`config.mk`:
```
export PLATFORM = ihp-sg13g2
export DESIGN_NAME = writeback
export DESIGN_NICKNAME = d
export VERILOG_FILES = /design/src/rtl/writeback_pkg.sv /design/src/rtl/load_ext.sv /design/src/rtl/writeback.sv
export SDC_FILE = /design/constraint.sdc
export NUM_CORES = 1
export LEC_CHECK = 0
export CORE_MARGIN = 25
export CORE_UTILIZATION = 35
export DETAILED_ROUTE_END_ITERATION = 10
export DONT_BUFFER_PORTS = 1
export GPL_TIMING_DRIVEN = 0
export MAX_ROUTING_LAYER = Metal4
export PLACE_DENSITY = 0.59
export SLEW_MARGIN = 30
export SYNTH_ARGS = -nofsm -noshare
export SYNTH_HDL_FRONTEND = slang
export SYNTH_HIERARCHICAL = 1
export SYNTH_SLANG_ARGS = --single-unit
```
`constraint.sdc`:
```
create_clock -name clk -period 1.7 [get_ports clk]
set_input_delay 0.34 -clock clk [delete_from_list [all_inputs] [get_ports clk]]
set_output_delay 0.34 -clock clk [all_outputs]
set_load 0.1 [all_outputs]
```
`src/rtl/writeback_pkg.sv`:
```
// Shared pipeline constants: writeback result sources and load funct3 codes.
// Decode and memory stages import these same encodings.
package writeback_pkg;

    typedef enum logic [1:0] {
        WbSrcAlu = 2'd0,
        WbSrcMem = 2'd1,
        WbSrcPc4 = 2'd2,
        WbSrcCsr = 2'd3
    } wb_src_e;

    localparam logic [2:0] Funct3Lb  = 3'b000;
    localparam logic [2:0] Funct3Lh  = 3'b001;
    localparam logic [2:0] Funct3Lw  = 3'b010;
    localparam logic [2:0] Funct3Lbu = 3'b100;
    localparam logic [2:0] Funct3Lhu = 3'b101;

endpackage

```
`src/rtl/load_ext.sv`:
```
// Load data extraction: picks byte/halfword from a raw memory word and extends it.
module load_ext
    import writeback_pkg::*;
(
    input  logic [2:0]  funct3,
    input  logic [1:0]  addr,
    input  logic [31:0] word,
    output logic [31:0] result
);

    logic [7:0]  byte_sel;
    logic [15:0] half_sel;

    // Misaligned halfwords simply use addr[1]; no trap is raised here.
    assign byte_sel = word[8*addr +: 8];
    assign half_sel = addr[1] ? word[31:16] : word[15:0];

    always_comb begin
        result = word;
        case (funct3)
            Funct3Lb:  result = {{24{byte_sel[7]}}, byte_sel};
            Funct3Lbu: result = {24'd0, byte_sel};
            Funct3Lh:  result = {{16{half_sel[15]}}, half_sel};
            Funct3Lhu: result = {16'd0, half_sel};
            Funct3Lw:  result = word;
            default:   result = word;
        endcase
    end

endmodule

```
`src/rtl/writeback.sv`:
```
// Writeback stage: M->W pipeline register, result select, x0 suppression, instret.
module writeback
    import writeback_pkg::*;
#(
    parameter int unsigned XLEN = 32
) (
    input  logic            clk,
    input  logic            rst_n,
    input  logic            instr_valid_m,
    input  logic            rd_write_m,
    input  logic [1:0]      rd_write_src_m,
    input  logic [4:0]      rd_m,
    input  logic [XLEN-1:0] pc_m,
    input  logic [XLEN-1:0] alu_res_m,
    input  logic [2:0]      load_funct3_m,
    input  logic [XLEN-1:0] mem_read_data_m,
    input  logic [XLEN-1:0] csr_data_m,
    input  logic            mem_valid_m,
    input  logic            stall_w,
    output logic            rd_write_w,
    output logic [4:0]      rd_w,
    output logic [XLEN-1:0] rd_data_w,
    output logic            mem_wait_w,
    output logic [63:0]     instret_w
);

    logic            valid_q,    valid_d;
    logic            rd_write_q, rd_write_d;
    logic [4:0]      rd_q,       rd_d;
    wb_src_e         src_q,      src_d;
    logic [XLEN-1:0] pc_q,       pc_d;
    logic [XLEN-1:0] alu_res_q,  alu_res_d;
    logic [2:0]      funct3_q,   funct3_d;
    logic [XLEN-1:0] mem_data_q, mem_data_d;
    logic [XLEN-1:0] csr_data_q, csr_data_d;
    logic [63:0]     instret_q,  instret_d;
    logic [XLEN-1:0] load_data;

    assign mem_wait_w = instr_valid_m && (rd_write_src_m == WbSrcMem) && !mem_valid_m;

    // Stall beats wait: a stalled W register holds rather than taking a bubble.
    always_comb begin
        valid_d    = valid_q;
        rd_write_d = rd_write_q;
        rd_d       = rd_q;
        src_d      = src_q;
        pc_d       = pc_q;
        alu_res_d  = alu_res_q;
        funct3_d   = funct3_q;
        mem_data_d = mem_data_q;
        csr_data_d = csr_data_q;
        instret_d  = instret_q;
        if (!stall_w) begin
            if (valid_q) begin
                instret_d = instret_q + 64'd1;
            end
            if (mem_wait_w) begin
                valid_d    = 1'b0;
                rd_write_d = 1'b0;
            end else begin
                valid_d    = instr_valid_m;
                rd_write_d = rd_write_m;
                rd_d       = rd_m;
                src_d      = wb_src_e'(rd_write_src_m);
                pc_d       = pc_m;
                alu_res_d  = alu_res_m;
                funct3_d   = load_funct3_m;
                mem_data_d = mem_read_data_m;
                csr_data_d = csr_data_m;
            end
        end
    end

    always_ff @(posedge clk or negedge rst_n) begin
        if (!rst_n) begin
            valid_q    <= 1'b0;
            rd_write_q <= 1'b0;
            rd_q       <= 5'd0;
            src_q      <= WbSrcAlu;
            pc_q       <= '0;
            alu_res_q  <= '0;
            funct3_q   <= 3'd0;
            mem_data_q <= '0;
            csr_data_q <= '0;
            instret_q  <= 64'd0;
        end else begin
            valid_q    <= valid_d;
            rd_write_q <= rd_write_d;
            rd_q       <= rd_d;
            src_q      <= src_d;
            pc_q       <= pc_d;
            alu_res_q  <= alu_res_d;
            funct3_q   <= funct3_d;
            mem_data_q <= mem_data_d;
            csr_data_q <= csr_data_d;
            instret_q  <= instret_d;
        end
    end

    load_ext u_load_ext (
        .funct3 (funct3_q),
        .addr   (alu_res_q[1:0]),
        .word   (mem_data_q),
        .result (load_data)
    );

    always_comb begin
        rd_data_w = alu_res_q;
        unique case (src_q)
            WbSrcAlu: rd_data_w = alu_res_q;
            WbSrcMem: rd_data_w = load_data;
            WbSrcPc4: rd_data_w = pc_q + XLEN'(4);
            WbSrcCsr: rd_data_w = csr_data_q;
            default:  rd_data_w = alu_res_q;
        endcase
    end

    assign rd_write_w = valid_q && rd_write_q && (rd_q != 5'd0);
    assign rd_w       = rd_q;
    assign instret_w  = instret_q;

endmodule

```
# After elaboration in Yosys (flattened, before gate mapping)
# Index checks and enable logic that the tools add are counted.
dict set report word_totals {
  out_inout_bits 103
  in_bits 144
  ff_bits 204
}
dict set report classes {
  n_mux 5
  reduce_logical 10
  shifts 1
  n_addsub 2
  n_eq_ne 7
  bitwise 2
}
# operator n
set op_table {}
lappend op_table {{$pmux 32 s4} 2}
lappend op_table {{$add 64x1->64 const B} 1}
lappend op_table {{$add 32x3->32 const B} 1}
lappend op_table {{$shiftx 32x6->8} 1}
lappend op_table {{$mux 16} 1}
lappend op_table {{$eq 3x3->1 const B} 2}
lappend op_table {{$reduce_bool 5->1} 1}
lappend op_table {{$eq 2x1->1 const B} 2}
lappend op_table {{$eq 2x2->1 const B} 2}
lappend op_table {{$logic_and 1x1->1} 4}
lappend op_table {{$reduce_and 2->1} 2}
lappend op_table {{$eq 3x1->1 const B} 1}
lappend op_table {{$logic_not 3->1} 1}
lappend op_table {{$logic_not 2->1} 1}
lappend op_table {{$mux 1} 2}
lappend op_table {{$not 1->1} 2}
lappend op_table {{$logic_not 1->1} 1}

# Longest topological paths before layout
# Gate-level depths: netlist (run 1).
dict set report logic_depth {
  word_depth 5
  depth_mapped 10
}

# Cells and area by module
# Netlist (run 1), hierarchy kept.
# mod cells_each area_per_inst_um2 instances seq_area_each_um2
set by_module_without_submodules {}
lappend by_module_without_submodules {writeback 751 17292.5 1 9993.7}
lappend by_module_without_submodules {load_ext 123 1198.7 1 0.0}

# Worst setup path before layout (run 1)
# Ideal clock, no wire load.
dict set report synth_timing {
  path_type {input to register}
  start {input rd_write_src_m[0]}
  end {register alu_res_q[0]}
  n_path_buf 3
  stages 7
  path_slack_ns -0.833
  setup_time_ns 0.117
  t_arrival_ns 2.416
  path_cell_list {inv_1 nor4_1 nor2_1 buf_2 buf_4 buf_2 mux2_1}
}
dict set report synth_between {
  elab_chain_len 5
}
# item line
set synth_rtl {}
lappend synth_rtl {{from (decl)} writeback.sv:11} ;# input logic [1:0] rd_write_src_m,
lappend synth_rtl {{$eq 2x1->1} writeback.sv:39} ;# assign mem_wait_w = instr_valid_m && (rd_write_src_m == WbSrcMem) && !mem_valid_m;
lappend synth_rtl {{$logic_and 1x1->1 (2 in series)} writeback.sv:39}
lappend synth_rtl {{net mem_wait_w} writeback.sv:23} ;# output logic mem_wait_w,
lappend synth_rtl {{$not 1->1 (no source line)} -}
lappend synth_rtl {{$reduce_and 2->1 (no source line)} -}
lappend synth_rtl {{to (signal assigned)} writeback.sv:92} ;# alu_res_q <= alu_res_d;
lappend synth_rtl {{to (decl)} writeback.sv:32} ;# logic [XLEN-1:0] alu_res_q, alu_res_d;
# The timed path passes the listed nets, and every way through them passes these cells.
# A chain may end at the register's enable or synchronous reset.

# Worst setup path after layout (run 1)
dict set report layout_timing {
  start {register pc_q[3]}
  end {output rd_data_w[16]}
}
dict set report layout_between {
  elab_chain_len 2
}
# item line
set layout_rtl {}
lappend layout_rtl {{from (decl)} writeback.sv:31} ;# logic [XLEN-1:0] pc_q, pc_d;
lappend layout_rtl {{from (signal assigned)} writeback.sv:91} ;# pc_q <= pc_d;
lappend layout_rtl {{$add 32x3->32} writeback.sv:112} ;# WbSrcPc4: rd_data_w = pc_q + XLEN'(4);
lappend layout_rtl {{$pmux 32 s4} writeback.sv:109} ;# unique case (src_q)
lappend layout_rtl {{to (decl)} writeback.sv:22} ;# output logic [XLEN-1:0] rd_data_w,
# Every way passes these cells.

==> results of run 1 <==
==> kinds of logic after synthesis <==
kind of cell,Yosys count
multiplexers,170
AND/OR/NAND/NOR,232
buffers and inverters,84
AO/OA/AOI/OAI,96
flip-flops,204
XOR/XNOR,88
==> critical path, cell delays in order, from the launching register on <==
cell,delay [ns]
dfrbpq_2,0.20
nand4_1,0.19
nor3_2,0.13
buf_8,0.12
buf_8,0.07
buf_16,0.07
nand3b_1,0.10
xor2_1,0.13
o21ai_1,0.84
==> final cells by class <==
class	instances	area [sq um]
inverter	26	156
fill	2881	28300
multi-input combinational	586	7980
clock buffer	33	1390
clock inverter	1	10.9
buffer	47	934
sequential	204	10100
timing repair buffer	145	3010
==> layer usage <==
metal | part of all wire | track usage
Metal2 | 0.53 | 0.194
Metal3 | 0.46 | 0.134
Metal4 | 0.0079 | 0
Metal5 | 0 | -
==> flip-flops by register name, summed over array words and instances (netlist names) <==
signal,flops
rd_write_q,1
valid_q,1
funct3_q,3
alu_res_q,32
mem_data_q,32
csr_data_q,32
pc_q,32
instret_w,64
rd_w,5
src_q,2
==> report_power, final <==
part / internal, mW / switching [mW]
registers: 6.93 / 0.497
clock network: 2.60 / 1.45
logic: 1.01 / 1.34
==> final timing paths <==
kind / from / to / slack, ns / cells past startpoint
worst min register to register: rd_write_q / rd_write_q / 0.28 / 2
min in group asynchronous: rst_n / instret_w[44] / 0.16 / 0
worst max register to register: instret_w[20] / instret_w[42] / 0.06 / 10
worst min-delay path: pc_m[2] / pc_q[2] / 0.13 / 2
max in group asynchronous: rst_n / alu_res_q[7] / 1.36 / 0
worst max-delay path: pc_q[3] / rd_data_w[16] / -0.80 / 8
==> placed cells by master, fill, tap and decap left out, drive strengths merged, types with 3 or more instances in the layout <==
cell type    n
a21oi        6
a22oi       31
o21ai       39
nand3b       3
and2         5
a21o        20
inv         27
mux2       153
nand4       29
xnor2       50
nor2b       20
nand2b       3
nand3       35
nor3        18
and3         4
nand2       54
buf        225
mux4        17
nor2        44
dfrbpq     204
xor2        38
nor4        10
and4         5
==> stage by stage <==
stage | power [mW] | worst slack, ns | hold slack, ns | util
global placement | 9.35 | -0.914 | 0.279 | 0.368
finish | 13.8 | -0.800 | 0.129 | 0.455
CTS | 13.8 | -0.871 | 0.0991 | 0.441
global route | 14.2 | -0.927 | 0.103 | 0.455
detailed placement | 9.41 | -1.21 | 0.279 | 0.373
floorplan | 8.95 | -0.383 | 0.262 | -
==> repair_timing <==
action                                  4_1_cts  5_1_grt
setup buffers                                65       51
pin swaps                                    42       35
resized for setup                           230       77
endpoints found under the setup margin      206      196
==> flow_summary.yaml, run 1 <==
status:
  status: "complete, but fails checks"
  violations: "negative setup slack"
logic_synthesis:
  yosys-top-cells-area: "dfrbpq_1 54%, mux2_1 15%, xnor2_1 3.9%"
  yosysMostFrequentCell: "dfrbpq_1"
  synth_cell_type_count: 34
  synth-simple-area-share: 0.114
  synth_top_area_share: 0.540
  ys_seq_area_frac: 0.540
  synth_largest_area_cell: "dfrbpq_1"
  synth_compound_area_frac: 0.0543
  synth_nets: 1018
  synth_area_per_cell_sq_um: 21.2
  yosys_register_bits: 204
  synthTopCellsByCount: "204 x dfrbpq_1, 152 x mux2_1, 54 x nand2_1"
  syn_area_sq_mm: 0.0185
  yosys_warnings: 4
  synth_comb_area_leader: "multiplexers"
  synth-xor-area-share: 0.0691
  synthMuxAreaShare: 0.185
  syn_inst: 874
  synth_ff_type: "dfrbpq_1"
routing:
  dr.pass1.iters: 4
  drc: 0
  post_drt_wl_per_cell_um: 47.5
  wl_metal3_um: 22900
  ant_nets: 0
  viasPerCell: 6.82
  dr_wl_metal4_um: 390
  dr.first_iter.drc_count: 334
  route.vias.total: 7102
  wl_um: 49500
  wl_metal2_um: 26300
layout:
  design_area_sq_mm: 0.0236
  fin_cells: 1042
  antennaDiodeCount: 0
  drive_gt1_frac: 0.254
  syn_to_final_growth_pct: 27.6
  nNetsFinal: 1185
cts:
  cts_root_buffer: "buf_8"
  cts_inserted_buffers: 31
  cts.clk_slew.worst_paths_ns: 0.03
  ctsHoldBuffers: 0
  clock_path_buffers: 3
  insertion_delay_ns: 0.30
  cts_tree: "built"
  cts.sinks: 204
  cts_max_level: 2
global_routing:
  track_usage: 0.111
  grt_max_degree: 205
  first_global_vias: 7554
  antenna_found_initial: 0
  grt.overflow.total: 0
  grt_pass1_wl_um: 67800
timing:
  setup_viol: 170
  maxSlewViolCount: 0
  worst_pin_slew_ns: 1.10
  finalHoldViolCount: 0
  rsz0062_at_grt: "true"
  post-route-min-period_ns: 2.50
  fin_ws_ns: -0.800
  fin_crit_sh: 1.47
  fin_tns_setup_ns: -39.64
  clock_skew_ns: 0.00627
  max_freq_mhz: 400
  drv_fanout: 0
  relSlewSlack: 0.560
critical_path:
  critPathMaxFanout: 8
  required_ns: 1.36
  endpoint_kind: "primary output"
  cp-start-kind: "flip-flop"
  critPathKind: "flip-flop to primary output"
  crit_arrival_ns: 2.16
power:
  peakVddDrop_v: 0.00543
  powerDensity_mw_per_mm2: 586
  p_leak_nw: 2000
placement:
  dpl_cell_area_sq_mm: 0.0194
  hpwl_um: 37900
  globalplace.congestion: 0.698
  place_inst: 911
  io_buffers: 0
die:
  core_area_sq_mm: 0.0519
  nWellTaps: 0
  chipWidth_um: 280
  fp.dieH_um: 280
  pin_count: 247
  die_area_sq_mm: 0.0783
  rows: 60
  initial_utilization: 0.356
hold_path:
  hold_class: "primary input to flip-flop"
flow_run:
  cap_viol_max_count: 0
Power figures use the tool's default switching activity.
==> inputs of run 2 (changes only) <==
--- a/config.mk
+++ b/config.mk
@@ -5,13 +5,13 @@
 export SDC_FILE = /design/constraint.sdc
 export NUM_CORES = 1
 export LEC_CHECK = 0
+export BUFFER_PORTS_ARGS = -buffer_cell sg13g2_buf_4
 export CORE_MARGIN = 25
-export CORE_UTILIZATION = 35
+export CORE_UTILIZATION = 54
 export DETAILED_ROUTE_END_ITERATION = 10
-export DONT_BUFFER_PORTS = 1
 export GPL_TIMING_DRIVEN = 0
 export MAX_ROUTING_LAYER = Metal4
-export PLACE_DENSITY = 0.59
+export PLACE_DENSITY = 0.9
 export SLEW_MARGIN = 30
 export SYNTH_ARGS = -nofsm -noshare
 export SYNTH_HDL_FRONTEND = slang
==> flow_summary.yaml, run 2 (synthesis gave the netlist of run 1 again) <==
timing:
  post-route-min-period_ns: 2.15
  drv_fanout: 0
  max_freq_mhz: 465
  clock_skew_ns: 0.00557
  relSlewSlack: 0.836
  worst_pin_slew_ns: 0.411
  rsz0062_at_grt: "true"
  setup_viol: 32
  timing.hold.ws_ns: 0.193
  maxSlewViolCount: 0
  fin_crit_sh: 1.27
  finalHoldViolCount: 0
  fin_ws_ns: -0.451
cts:
  cts_inserted_buffers: 31
  cts_max_level: 2
  ctsHoldBuffers: 0
  cts_root_buffer: "buf_8"
  insertion_delay_ns: 0.30
  cts_tree: "built"
  clock_path_buffers: 3
  cts.sinks: 204
  cts.clk_slew.worst_paths_ns: 0.03
die:
  nWellTaps: 0
  initial_utilization: 0.553
  pin_count: 247
  core_area_sq_mm: 0.0334
  rows: 48
  fp.dieH_um: 235
  die_area_sq_mm: 0.0553
  chipWidth_um: 235
layout:
  nNetsFinal: 1432
  drive_gt1_frac: 0.318
  antennaDiodeCount: 0
  layout_commonest_cell: "buf_4"
  n_fill_cell: 1163
  final_cell_mix: "221 x buf_4, 182 x dfrbpq_1, 152 x mux2_1"
  fin_cells: 1289
  syn_to_final_growth_pct: 40.6
  fin_util: 0.777
  largest_reg_flops: 64
routing:
  top_layer: "Metal4"
  wl_um: 51600
  dr_wl_metal4_um: 3140
  viasPerCell: 6.75
  ant_nets: 0
  wl_metal2_um: 26500
  post_drt_wl_per_cell_um: 40.0
  dr.first_iter.drc_count: 635
  dr.pass1.iters: 5
  wl_metal3_um: 22000
  route.vias.total: 8702
  drc: 0
flow_run:
  cap_viol_max_count: 0
power:
  p_leak_nw: 758
  powerDensity_mw_per_mm2: 552
  peakVddDrop_v: 0.0162
critical_path:
  critPathKind: "flip-flop to primary output"
  reg2reg_from: "instret_w[8]"
  startpoint: "alu_res_q[1]"
  critPathMaxFanout: 8
  cp-start-kind: "flip-flop"
  crit_arrival_ns: 1.81
  required_ns: 1.36
  endpoint_kind: "primary output"
placement:
  place_inst: 1191
  io_buffers: 245
  globalplace.congestion: 0.739
  preCtsSetupSlack_ns: -0.568
  hpwl_um: 38800
status:
  status: "complete, but fails checks"
  violations: "negative setup slack"
global_routing:
  grt.overflow.total: 0
  grt_pass1_wl_um: 72800
  first_global_vias: 8938
  track_usage: 0.164
  grt_max_degree: 9
  antenna_found_initial: 0
hold_path:
  holdCritStartpoint: "pc_m[5]"
  hold_class: "primary input to flip-flop"
[run 2: cell types whose count changed in the layout (fill, tap and decap cells not counted), moves of 18 or more]
cell / previous run / this run
dfrbpq_1: 133 / 182
buf_1: 80 / 125
buf_8: 34 / 52
buf_4: 8 / 221
buf_16: 80 / 51
dfrbpq_2: 71 / 22
[run 2: worst max-delay path, cell delays in order, from the launching register on]
cell	delay (ns)
dfrbpq_2	0.22
buf_2	0.11
nand2b_1	0.08
mux2_1	0.15
nand3b_1	0.08
buf_4	0.12
buf_8	0.08
buf_16	0.07
o21ai_1	0.04
mux2_1	0.16
a22oi_1	0.14
o21ai_1	0.12
buf_8	0.14
[run 2: per-stage QoR]
step / power, mW / setup TNS [ns] / cell area (sq um)
6_report: 14.3 / -11.21 / 26000
5_1_grt: 14.7 / -13.78 / 26000
4_1_cts: 14.2 / -9.18 / 25700
3_5_place_dp: 9.92 / -32.65 / 23200
3_3_place_gp: 9.82 / -34.55 / 22700
2_1_floorplan: 8.95 / -21.03 / 19100
[run 2: layer usage]
metal | GRT usage | up-vias
Metal1 | - | 4110
Metal2 | 0.300 | 4195
Metal3 | 0.178 | 397
Metal4 | 0.00856 | 0
Metal5 | - | -
[run 2: worst paths after layout]
path	end	slack, ns	cells after the start
setup reg to reg	instret_w[54]	0.08	8
max in group asynchronous	csr_data_q[30]	0.48	5
hold reg to reg	rd_write_q	0.29	2
hold / removal	pc_q[5]	0.19	3
min in group asynchronous	pc_q[9]	0.42	2
setup / recovery	rd_data_w[25]	-0.45	12
[run 2: repair_timing]
action / 4_1_cts / 5_1_grt
gates resized for setup: 116 / 21
setup buffers: 54 / 16
pin swaps: 35 / 25
endpoints found under the setup margin: 78 / 62
[run 2: layout make-up]
type	instances	area, sq um	share of cell area
Inverter	26	156	0.00600
Clock inverter	1	10.9	0.000419
Clock buffer	33	1390	0.0534
Timing Repair Buffer	386	5360	0.206
Multi-Input combinational cell	586	7930	0.305
Buffer	53	1120	0.0429
Sequential cell	204	10000	0.386
[run 2: report_power, final]
group	internal, mW	switching (mW)
clock network	2.60	1.43
registers	6.91	0.240
logic	1.39	1.77
total	10.9	3.44
==> inputs of run 3 (changes only) <==
--- a/config.mk
+++ b/config.mk
@@ -8,6 +8,7 @@
 export BUFFER_PORTS_ARGS = -buffer_cell sg13g2_buf_4
 export CORE_MARGIN = 25
 export CORE_UTILIZATION = 54
+export CTS_CLUSTER_DIAMETER = 120
 export DETAILED_ROUTE_END_ITERATION = 10
 export GPL_TIMING_DRIVEN = 0
 export MAX_ROUTING_LAYER = Metal4
==> constraint.sdc (replaced) <==
create_clock -name clk -period 1.7 [get_ports clk]
set_input_delay 0.425 -clock clk [delete_from_list [all_inputs] [get_ports clk]]
set_output_delay 0.425 -clock clk [all_outputs]
set_load 0.1 [all_outputs]
==> flow_summary.yaml, run 3 (synthesis gave the netlist of run 1 again) <==
power:
  pwr-share-seq: 0.498
  p_comb_frac: 0.222
  p_leak_nw: 763
  switching_share: 0.241
  pwr-share-clk: 0.280
  p_int_mw: 10.9
  peakVddDrop_v: 0.00978
  p_sw_mw: 3.47
  powerDensity_mw_per_mm2: 553
global_routing:
  grt.overflow.total: 0
  grt_pass1_wl_um: 75200
  grt_max_degree: 9
  first_global_vias: 8918
  track_usage: 0.169
  antenna_found_initial: 0
timing:
  setup_viol: 32
  finalHoldViolCount: 0
  rsz0062_at_grt: "true"
  drv_fanout: 0
  fin_ws_ns: -0.546
  post-route-min-period_ns: 2.25
  clock_skew_ns: 0.00496
  worst_pin_slew_ns: 0.377
  relSlewSlack: 0.850
  max_freq_mhz: 445
  maxSlewViolCount: 0
  fin_crit_sh: 1.32
routing:
  wl_metal2_um: 27800
  viasPerCell: 6.79
  dr.first_iter.drc_count: 624
  ant_nets: 0
  wl_um: 53400
  route.vias.total: 8764
  drc: 0
  post_drt_wl_per_cell_um: 41.4
  dr_wl_metal4_um: 3200
  wl_metal3_um: 22400
  dr.pass1.iters: 5
cts:
  cts_inserted_buffers: 31
  cts.clk_slew.worst_paths_ns: 0.03
  clock_path_buffers: 3
  cts_tree: "built"
  cts_root_buffer: "buf_8"
  insertion_delay_ns: 0.30
  cts_max_level: 2
  cts.sinks: 204
  ctsHoldBuffers: 0
layout:
  largest_reg_flops: 64
  antennaDiodeCount: 0
  fin_cells: 1290
  syn_to_final_growth_pct: 40.6
  layout_commonest_cell: "buf_4"
  nNetsFinal: 1433
  drive_gt1_frac: 0.324
  final_cell_mix: "221 x buf_4, 183 x dfrbpq_1, 151 x mux2_1"
  fin_util: 0.778
die:
  chipWidth_um: 235
  core_area_sq_mm: 0.0334
  fp.dieH_um: 235
  initial_utilization: 0.553
  die_area_sq_mm: 0.0553
  pin_count: 247
  rows: 48
  nWellTaps: 0
critical_path:
  endpoint_kind: "primary output"
  critPathMaxFanout: 8
  required_ns: 1.27
  critPathKind: "flip-flop to primary output"
  cp-start-kind: "flip-flop"
  crit_arrival_ns: 1.82
status:
  status: "complete, but fails checks"
  violations: "negative setup slack"
hold_path:
  hold_class: "primary input to flip-flop"
placement:
  globalplace.congestion: 0.728
  hpwl_um: 39800
  place_inst: 1193
  io_buffers: 245
flow_run:
  cap_viol_max_count: 0
## run 3: changes by cell type in the layout (fill, tap and decap cells not counted), moves of 2 or more
| cell | change |
|---|---|
| buf_1 | -3 |
| buf_2 | +3 |
| buf_8 | +3 |
| a21o_1 | -2 |
| a21o_2 | +2 |
| buf_16 | -2 |
| nor4_1 | -2 |
| nor4_2 | +2 |
## run 3: path summary, 6_finish.rpt
check	start	end	slack [ns]	depth (start not counted)
max in group asynchronous	rst_n	alu_res_q[21]	0.05	6
min in group asynchronous	rst_n	instret_w[29]	0.73	3
max reg2reg	instret_w[2]	instret_w[58]	0.10	9
min	rd_m[2]	rd_w[2]	0.28	3
max	alu_res_q[1]	rd_data_w[27]	-0.55	10
min reg2reg	rd_write_q	rd_write_q	0.28	2
## run 3: layout make-up
| class | instances | area [sq um] |
|---|---|---|
| sequential | 204 | 10000 |
| multi-input combinational | 586 | 7960 |
| fill | 1131 | 7440 |
| timing repair buffer | 386 | 5350 |
| clock buffer | 33 | 1390 |
| buffer | 54 | 1110 |
| inverter | 26 | 156 |
| clock inverter | 1 | 10.9 |
## run 3: stage by stage
stage,setup slack [ns],cell area (sq um),hold WS [ns],setup TNS (ns),total power [mW]
5_1_grt,-0.636,26000,0.255,-17.00,14.7
3_5_place_dp,-0.652,23200,0.277,-45.49,9.94
4_1_cts,-0.448,25700,0.268,-12.02,14.2
2_1_floorplan,-0.467,19100,0.262,-34.19,8.95
6_report,-0.546,26000,0.282,-14.54,14.4
3_3_place_gp,-0.433,22700,0.272,-52.32,9.83
## run 3: timing repair
action | in CTS | in global routing
setup buffers | 46 | 23
resized for setup | 115 | 31
setup endpoints to repair | 82 | 82
pin swaps | 36 | 24
## run 3: metal layers
layer	track usage	up-vias	part of all wire
Metal1	-	4116	-
Metal2	0.312	4234	0.52
Metal3	0.182	414	0.42
Metal4	0.00777	0	0.060
Metal5	-	-	0
## run 3: critical path, stage by stage (launching register included)
cell	delay [ns]
dfrbpq_2	0.21
mux2_1	0.20
buf_1	0.09
a21oi_2	0.10
buf_2	0.12
buf_2	0.14
o21ai_1	0.11
mux2_1	0.16
a22oi_1	0.11
o21ai_1	0.13
buf_8	0.15
## run 3: power groups by stage
stage | registers, mW | clock network, mW | logic, mW
2_1_floorplan | 7.33 | 0 | 1.63
3_3_place_gp | 7.17 | 0 | 2.66
3_5_place_dp | 7.17 | 0 | 2.77
4_1_cts | 7.13 | 4.00 | 3.10
5_1_grt | 7.19 | 4.17 | 3.31
6_report | 7.16 | 4.02 | 3.19
